<file path="src/rtl/alu_arb.sv">
// alu_arb: two-requester round-robin arbiter that shares one ALU.
// A grant issues the winner's command and operands to the ALU. A two-stage
// tag pipeline follows each operation, so the registered ALU result goes back
// to the requester that issued it. Commands above 8 never reach the ALU and
// get an error response with the same latency as a legal operation.
//
// Handshake: a requester raises x_req with x_cmd/x_da/x_db stable and holds
// them until it sees the one-cycle x_gnt pulse. While x_gnt is high the
// request is ignored, so back-to-back grants to one requester are impossible.
// Responses have no ready signal: rsp_vld_x pulses for exactly one cycle
// exactly two cycles after x_gnt, and the requester must take it then.
module alu_arb #(
  parameter int I_BW = 4,
  parameter int D_BW = 4
) (
  input  logic            clk,
  input  logic            rst_n,
  input  logic            a_req,
  input  logic [I_BW-1:0] a_cmd,
  input  logic [D_BW-1:0] a_da,
  input  logic [D_BW-1:0] a_db,
  output logic            a_gnt,
  input  logic            b_req,
  input  logic [I_BW-1:0] b_cmd,
  input  logic [D_BW-1:0] b_da,
  input  logic [D_BW-1:0] b_db,
  output logic            b_gnt,
  output logic            alu_en,
  output logic [I_BW-1:0] alu_cmd,
  output logic [D_BW-1:0] alu_da,
  output logic [D_BW-1:0] alu_db,
  input  logic            alu_o_en,
  input  logic            alu_o_of,
  input  logic            alu_o_ofb,
  input  logic [D_BW-1:0] alu_o_dat,
  output logic            rsp_vld_a,
  output logic            rsp_vld_b,
  output logic [D_BW-1:0] rsp_dat,
  output logic            rsp_of,
  output logic            rsp_ofb,
  output logic            rsp_err
);

  // Round-robin pointer states: which requester wins a collision.
  localparam logic RR_A = 1'b0;
  localparam logic RR_B = 1'b1;

  // Requester id carried in the tag pipeline.
  localparam logic ID_A = 1'b0;
  localparam logic ID_B = 1'b1;

  // Highest command the ALU implements.
  localparam logic [I_BW-1:0] CMD_MAX = I_BW'(8);

  logic            rr;
  logic            elig_a;
  logic            elig_b;
  logic            grant_a;
  logic            grant_b;
  logic            any_grant;
  logic [I_BW-1:0] win_cmd;
  logic [D_BW-1:0] win_da;
  logic [D_BW-1:0] win_db;
  logic            cmd_legal;

  logic            tag1_vld;
  logic            tag1_id;
  logic            tag1_err;
  logic            tag2_vld;
  logic            tag2_id;
  logic            tag2_err;

  // The ALU's own valid output is not needed: the tag pipeline alone routes results.
  logic            unused_alu_o_en;
  assign unused_alu_o_en = alu_o_en;

  // Eligibility and round-robin selection for this edge.
  always_comb begin
    elig_a    = a_req & ~a_gnt;
    elig_b    = b_req & ~b_gnt;
    grant_a   = elig_a & (~elig_b | (rr == RR_A));
    grant_b   = elig_b & (~elig_a | (rr == RR_B));
    any_grant = grant_a | grant_b;
  end

  // Mux the winner's command and operands and screen illegal commands.
  always_comb begin
    win_cmd = a_cmd;
    win_da  = a_da;
    win_db  = a_db;
    if (grant_b) begin
      win_cmd = b_cmd;
      win_da  = b_da;
      win_db  = b_db;
    end
    cmd_legal = (win_cmd <= CMD_MAX);
  end

  // Arbitration state, grant pulses, ALU issue registers and tag stage 1.
  always_ff @(posedge clk or negedge rst_n) begin
    if (!rst_n) begin
      rr       <= RR_A;
      a_gnt    <= 1'b0;
      b_gnt    <= 1'b0;
      alu_en   <= 1'b0;
      alu_cmd  <= '0;
      alu_da   <= '0;
      alu_db   <= '0;
      tag1_vld <= 1'b0;
      tag1_id  <= ID_A;
      tag1_err <= 1'b0;
    end else begin
      a_gnt    <= grant_a;
      b_gnt    <= grant_b;
      tag1_vld <= any_grant;
      if (any_grant) begin
        rr       <= grant_a ? RR_B : RR_A;
        alu_en   <= cmd_legal;
        alu_cmd  <= win_cmd;
        alu_da   <= win_da;
        alu_db   <= win_db;
        tag1_id  <= grant_b ? ID_B : ID_A;
        tag1_err <= ~cmd_legal;
      end else begin
        alu_en   <= 1'b0;
      end
    end
  end

  // Tag stage 2 lines up with the ALU output register.
  always_ff @(posedge clk or negedge rst_n) begin
    if (!rst_n) begin
      tag2_vld <= 1'b0;
      tag2_id  <= ID_A;
      tag2_err <= 1'b0;
    end else begin
      tag2_vld <= tag1_vld;
      tag2_id  <= tag1_id;
      tag2_err <= tag1_err;
    end
  end

  // Response strobes and data; data and flags hold between responses.
  always_ff @(posedge clk or negedge rst_n) begin
    if (!rst_n) begin
      rsp_vld_a <= 1'b0;
      rsp_vld_b <= 1'b0;
      rsp_dat   <= '0;
      rsp_of    <= 1'b0;
      rsp_ofb   <= 1'b0;
      rsp_err   <= 1'b0;
    end else begin
      rsp_vld_a <= tag2_vld & (tag2_id == ID_A);
      rsp_vld_b <= tag2_vld & (tag2_id == ID_B);
      if (tag2_vld) begin
        if (tag2_err) begin
          rsp_dat <= '0;
          rsp_of  <= 1'b0;
          rsp_ofb <= 1'b0;
          rsp_err <= 1'b1;
        end else begin
          rsp_dat <= alu_o_dat;
          rsp_of  <= alu_o_of;
          rsp_ofb <= alu_o_ofb;
          rsp_err <= 1'b0;
        end
      end
    end
  end

endmodule

</file>
<file path="config.mk">
export PLATFORM = asap7
export DESIGN_NAME = alu_arb
export DESIGN_NICKNAME = d
export VERILOG_FILES = /design/src/rtl/alu_arb.sv
export SDC_FILE = /design/constraint.sdc
export NUM_CORES = 1
export LEC_CHECK = 0
export BUFFER_PORTS_ARGS = -buffer_cell BUFx2_ASAP7_75t_R
export CAP_MARGIN = 20
export CORE_MARGIN = 3
export CORE_UTILIZATION = 25
export CORNER = BC
export DETAILED_ROUTE_END_ITERATION = 6
export GPL_ROUTABILITY_DRIVEN = 1
export HOLD_SLACK_MARGIN = 15.0
export PLACE_DENSITY_LB_ADDON = 0.12
export SLEW_MARGIN = 25
export SYNTH_ARGS = -nofsm -noshare
export SYNTH_HDL_FRONTEND = slang
export SYNTH_SLANG_ARGS = --single-unit
</file>
<file path="constraint.sdc">
# times in ps, capacitances in fF
create_clock -name clk -period 290 [get_ports clk]
set_clock_uncertainty 5 [all_clocks]
set_input_delay 58 -clock clk [delete_from_list [all_inputs] [get_ports clk]]
set_output_delay 58 -clock clk [all_outputs]
set_load 1 [all_outputs]
</file>
### Yosys cells after proc, flatten, opt, wreduce, memory -nomap -nowiden

Cells that the tools add are included.

* memory bits (read-only): 0
* bits of input ports: 35
* bits in writable memories: 0
* latch bits: 0
* logic and storage cells: 46
* register bits: 31
* memories kept: 0

* shift operators: 0
* divide/modulo/power cells: 0
* add/subtract/negate cells: 0
* reductions and logical operators: 0
* equality and inequality tests: 0
* $lt $le $gt $ge: 1
* muxes and demuxes: 10
* bitwise logic cells: 16
* $mul: 0

Operators with widths (count)
* $mux 4: 4
* $not 1->1: 7
* $and 1x1->1: 6
* $mux 1: 6
* $le 4x4->1 const B: 1
* $or 1x1->1: 3

### Longest topological paths before layout

Gate-level depths: netlist (run 1).

* word-level depth: 8
* gate-level depth with buffers: 6

### Least setup slack after synthesis (run 1)

OpenSTA, ideal clock, no wires.

* path kind: reg-to-reg
* start: register a_gnt
* end: register alu_cmd[3]
* data arrival time: 138.2 ps
* stages on the path, launching flop included: 6
* setup slack: 132.0 ps
* required time: 270.2 ps
* cell sequence: DFFASRHQNx1 -> AND3x4 -> OR2x2 -> BUFx6f -> INVx5 -> OA211x2

* word-level cells in the longest chain between the ends: 6
* elaborated cells between the ends (all ways): 8
* classes of those cells: mux: 1; bitwise: 7

RTL lines
* from (decl): line 22 `output logic a_gnt,`
* from (signal assigned): line 113 `a_gnt <= grant_a;`
* $not 1->1 *: line 79 `elig_a = a_req & ~a_gnt;`
* $and 1x1->1 *: line 79
* $not 1->1 *: line 82 `grant_b = elig_b & (~elig_a | (rr == RR_B));`
* $or 1x1->1 *: line 82
* $and 1x1->1 *: line 82
* via grant_b: line 59 `logic grant_b;`
* $mux 4 or $or 1x1->1 (tied branches): line 91, 83
* to (signal assigned): line 119 `alu_cmd <= win_cmd;`
* to (decl): line 29 `output logic [I_BW-1:0] alu_cmd,`

The timed path passes the listed nets; every way through them passes the cells marked *.
A chain may end at the register's enable or synchronous reset.

### Worst setup path after layout (run 1)

* start: register b_gnt
* end: register alu_db[1]

* word-level cells in the longest chain between the ends: 6
* elaborated cells between the ends (all ways): 8
* classes of those cells: mux: 1; bitwise: 7

RTL lines
* from (decl): line 27 `output logic b_gnt,`
* from (signal assigned): line 114 `b_gnt <= grant_b;`
* $not 1->1 *: line 80 `elig_b = b_req & ~b_gnt;`
* $and 1x1->1 *: line 80
* $not 1->1: line 81 `grant_a = elig_a & (~elig_b | (rr == RR_A));`
* $or 1x1->1: line 81
* $and 1x1->1: line 81
* $or 1x1->1 *: line 83 `any_grant = grant_a | grant_b;`
* via any_grant: line 60 `logic any_grant;`
* to (signal assigned): line 121 `alu_db <= win_db;`
* to (decl): line 31 `output logic [D_BW-1:0] alu_db,`

Marked as above.

==> results of run 1 <==
[final cells by class]
| cell class | instances | area share [%] |
|---|---|---|
| tie | 31 | 4.81 |
| multi-input combinational | 56 | 24.1 |
| sequential | 31 | 41.7 |
| tap | 64 | 6.62 |
| clock buffer | 8 | 2.79 |
| timing repair buffer | 57 | 14.7 |
| inverter | 32 | 5.22 |
[routing by layer]
metal	share of wire, %	up-vias	wire length (um)	global-route usage (%)
M7	0	-	0	0
M3	38	85	202	4.51
M4	14	40	73	2.53
M2	31	753	166	4.83
M6	0	0	0	0
M5	16	0	85	2.89
M1	-	563	-	-
[through the flow]
stage               power, mW  setup WS, ps  cells  hold slack [ps]  utilization [%]
detailed placement      0.386          95.1    271             26.3             35.2
finish                  0.487          97.2    279             24.8             36.2
global placement        0.387          92.8    271             25.9             35.2
floorplan               0.328           132    154             25.8                -
global route            0.511          89.2    279             26.0             36.2
CTS                     0.497          94.2    279             25.2             36.2
[logic make-up after synthesis]
| group | count (synthesis) |
|---|---|
| compound gates | 28 |
| simple gates | 28 |
| other cells | 1 |
| flops | 31 |
| buf+inv | 36 |
[worst max path at each step]
stage          startpoint          to  slack [ps]  cells after the start
2_1_floorplan       a_gnt  alu_cmd[3]         132                      5
6_report            b_gnt   alu_db[1]          97                      3
3_3_place_gp        b_req   alu_db[0]          93                      4
4_1_cts             b_gnt       b_gnt          94                      2
3_5_place_dp        b_req   alu_db[0]          95                      4
5_1_grt             b_gnt   alu_da[2]          89                      3
[flip-flops by register name, indices dropped and copies added (netlist names), 4 cells and up]
register,count
alu_cmd,4
alu_da,4
alu_db,4
rsp_dat,4
[cells in the final DEF, fill, tap and decap left out, types with 3 or more instances in the layout]
master,n
DFFASRHQNx1,31
OA21x2,4
AND3x1,6
AO21x1,7
BUFx2,63
TIEHIx1,31
OA31x2,4
OA222x2,8
INVx1,30
AND4x2,3
NAND2x1,6
[report_power, final]
part	internal [mW]	switching, mW
Clock	0.0583	0.0520
Combinational	0.0833	0.0742
Sequential	0.193	0.0259
Total	0.335	0.152
==> out/results.ini, run 1 <==
[drt]
wire_per_inst_um = 1.90
wl_um = 529
firstDrtPassIters = 2
dr_total_vias = 1441
drt_iter0_drc = 13
ant_nets = 0
viasPerCell = 5.16
drc = 0

[place]
port_buffers = 57
placed_area_um2 = 27.4
gp_congestion = 0.488
dp_hpwl_um = 439

[run_status]
status = complete, no violations

[timing]
max_slew.worst_pin.slew_ps = 103
fmax_mhz = 5190
fin_crit_sh_pct = 66.5
maxSlewViolCount = 0
setup_violations = 0
hold_viol = 0
slew_headroom_pct = 67.9
min_period_ps = 193
rsz0062_at_grt = no
fin_setup_tns_ps = 0

[setup_path]
cp.required_ps = 308
critical_path.slowest_cell = DFFASRHQNx1
cp_max_fo = 12
worstPathArrival_ps = 211
r2r_cells = 3
end_kind = register
cp_top_family = compound AO/OA/AOI/OAI gates
critPathLaunchType = register
r2r_end = alu_db[1]
worstPathCellList = AOI22x1 -> INVx2 -> OA222x2
path_class = register to register
path_buf_inv = 1
slowest_delay_ps = 65
rr_startpoint = b_gnt
rrSetupSlack_ps = 97

[cts]
cts_sinks = 31
h-tree-depth = 2
cts-root-buf = BUFx2
cts.clk_slew.worst_paths_ps = 21
cts_made_buffers = 5
postCtsSetupRepairBufs = 0
cts_resized = 0
clk_latency_ps = 36
cts_hold_buf = 0
cts_tree = done
clockBufferDepth = 2

[synth]
synth.avg_cell_area_um2 = 0.166
post-synth-top-area-cell = DFFASRHQNx1
synth.top_cells.by_area = DFFASRHQNx1, OA222x2, INVx1
ys_seq_area_share_pct = 57.2
ys_async_sr_fraction_pct = 100
ys_warn_count = 1
synth_comb_area_leader = compound AO/OA/AOI/OAI gates
yosysMostFrequentCell = DFFASRHQNx1
ys_top_cells_by_count = DFFASRHQNx1, INVx1, OA222x2
yosys.area_share.adder_pct = 0
synthSimpleGateAreaFrac_pct = 14.1
synth_top_area_share_pct = 57.2
synth_xor_area_share_pct = 0
synth_ff_type = DFFASRHQNx1
syn_area_um2 = 20.5
netlist_instances = 124
synth_seq_cells = 31
yosysUniqueCellTypes = 28
synth_compound_area_share_pct = 19.0

[cells_and_area]
fillers = 443
layout-drive-gt1-share_pct = 44.2
area_delta_synth_final_pct = 37.4
stdcell_area_um2 = 28.2
final_nets = 249
seqCellArea_um2 = 11.8
multi_input_area_um2 = 6.81
antennaDiodeCount = 0

[pwr]
vdd_ir_drop_max_mv = 3.21
p_per_area_nw_per_um2 = 17300
power.leakage_nw = 11.7

[grt]
first_global_vias = 1419
grt_pass1_wl_um = 797
gr-usage-all-layers_pct = 2.92
grt-ovfl-total = 0
grt_max_degree = 32

[floorplan]
initial_core_util_pct = 26.3
coreArea_um2 = 77.9
die_area_um2 = 227
rows = 32
die_w_um = 15.1
die_y_um = 15.1
num_io_pins = 59

[min_path]
holdPathEnd = tag2_vld
min_from = tag1_vld
hold_depth = 1
min_path_type = register to register

[run]
cap_violations = 0

No activity file was read; power rests on OpenSTA's default activity.
==> run 2: changes to the inputs <==
clock period = 200 ps   (was 290 ps; I/O delays follow)
==> out/results.ini, run 2 (synthesis gave the netlist of run 1 again) <==
[run_status]
status = complete, no violations

[cells_and_area]
stdcell_count = 299  ; +7.2%
layout_commonest_cell = BUFx2
area_delta_synth_final_pct = 44.8
antennaDiodeCount = 0  ; unchanged
most-common-layout-cells = BUFx2, DFFASRHQNx1, TIEHIx1
layout-drive-gt1-share_pct = 48.9  ; +4.8 points
fillers = 435  ; -1.8%
stdcell_area_um2 = 29.7  ; +5.4%
final_nets = 269  ; +8.0%

[place]
gp_congestion = 0.490  ; +0.37%
placed_area_um2 = 27.5  ; +0.32%
pre_cts_ws_ps = 24.9  ; -70.2 ps
dp_hpwl_um = 444  ; +1.2%
port_buffers = 57  ; unchanged
place_inst = 272  ; +0.37%

[drt]
wire_per_inst_um = 1.81  ; -4.7%
drt_iter0_drc = 26  ; +13
ant_nets = 0  ; unchanged
wl_um = 540  ; +2.1%
drc = 0  ; unchanged
viasPerCell = 5.12  ; -0.86%
wl_m4_um = 63  ; -14%
m3_length_um = 222  ; +9.9%
dr_total_vias = 1531  ; +6.2%
wl_m2_um = 183  ; +10%
firstDrtPassIters = 3  ; +1

[setup_path]
rr_startpoint = b_gnt
end_kind = register
r2r_end = alu_db[1]
worstPathArrival_ps = 211  ; about the same
worstSetupStartpoint = b_gnt
cp_max_fo = 10  ; -2
rrSetupSlack_ps = 9  ; -89 ps
path_class = register to register
critPathLaunchType = register
r2r_cells = 4  ; +1
worstSetupEndpoint = alu_db[1]
cp.required_ps = 219  ; -88 ps

[timing]
fin_setup_tns_ps = 0  ; unchanged
fin_crit_sh_pct = 95.7  ; +29 points
min_period_ps = 191  ; -1.35 ps
max_slew.worst_pin.slew_ps = 102  ; -1.11 ps
slew_headroom_pct = 68.2  ; +0.35 points
setup_violations = 0  ; unchanged
maxSlewViolCount = 0  ; unchanged
fmax_mhz = 5220  ; +0.70%
finalWorstSetupSlack_ps = 8.53  ; -88.7 ps
hold_viol = 0  ; unchanged
rsz0062_at_grt = no

[floorplan]
rows = 32  ; unchanged
die_area_um2 = 227  ; unchanged
num_io_pins = 59  ; unchanged
die_w_um = 15.1  ; unchanged
coreArea_um2 = 77.9  ; unchanged
initial_core_util_pct = 26.3  ; unchanged
die_y_um = 15.1  ; unchanged

[cts]
h-tree-depth = 2  ; unchanged
cts_made_buffers = 5  ; unchanged
clockBufferDepth = 2  ; unchanged
cts_sinks = 31  ; unchanged
cts_tree = done
clk_latency_ps = 36  ; about the same
postCtsSetupRepairBufs = 0  ; unchanged
cts-root-buf = BUFx2
cts.clk_slew.worst_paths_ps = 22  ; +2 ps

[pwr]
power.leakage_nw = 12.7  ; +8.7%
vdd_ir_drop_max_mv = 5.21  ; +62%
p_per_area_nw_per_um2 = 25000  ; +45%

[grt]
gr-usage-all-layers_pct = 2.92  ; +0.0083 points
first_global_vias = 1476  ; +4.0%
grt_max_degree = 32  ; unchanged
grt_pass1_wl_um = 808  ; +1.4%
grt-ovfl-total = 0  ; unchanged

[run]
cap_violations = 0  ; unchanged

[min_path]
min_path_type = primary input to register

## run 2: cell count changes in the layout (fill, tap and decap cells not counted), sizes merged
cell / change
INV: +1
BUF: +19
## run 2: per-layer routing
metal  track usage (%)  part of all wire, %  up-vias
M6                   0                    0        0
M4                2.29                   12       39
M7                   0                    0        -
M1                   -                    -      603
M5                2.35                   13        0
M2                5.04                   34      818
M3                4.96                   41       71
## run 2: critical path, cell delays in order, from the launching register on
cell	delay, ps
DFFASRHQNx1	65
NAND2x2	26
OR2x2	34
OA222x2	32
BUFx2	13
## run 2: what timing repair did
action                    in CTS  in global routing
hold endpoints to repair      25                  2
resized for setup              0                  0
hold buffers                  17                  2
## run 2: area by class of cell
class,count,area (um2),area share [%]
inverter,32,1.47,4.95
tap,64,1.87,6.28
tie,31,1.36,4.56
clock inverter,1,0.0729,0.245
clock buffer,7,0.773,2.60
multi-input combinational,56,6.81,22.9
sequential,31,11.8,39.5
timing repair buffer,77,5.63,18.9
## run 2: through the flow
step / total power [mW] / hold WS (ps) / utilization [%]
floorplan: 0.476 / 18.1 / -
global placement: 0.561 / 25.9 / 35.3
detailed placement: 0.562 / 26.3 / 35.3
CTS: 0.753 / 15.7 / 38.0
global route: 0.776 / 15.2 / 38.2
finish: 0.742 / 17.1 / 38.2
## run 2: worst min-delay path by stage
stage	startpoint	endpoint	slack, ps	cells past startpoint
after global placement	tag1_vld	tag2_vld	26	1
after detailed placement	tag1_vld	tag2_vld	26	1
after floorplan	rst_n	a_gnt	18	0
after CTS	alu_o_dat[3]	rsp_dat[3]	16	3
after global routing	alu_o_ofb	rsp_ofb	15	3
final	alu_o_ofb	rsp_ofb	17	3
## run 2: report_power, final
part           switching [mW]  internal, mW
clock                  0.0812        0.0922
sequential             0.0379         0.280
combinational           0.113         0.138
total                   0.232         0.510
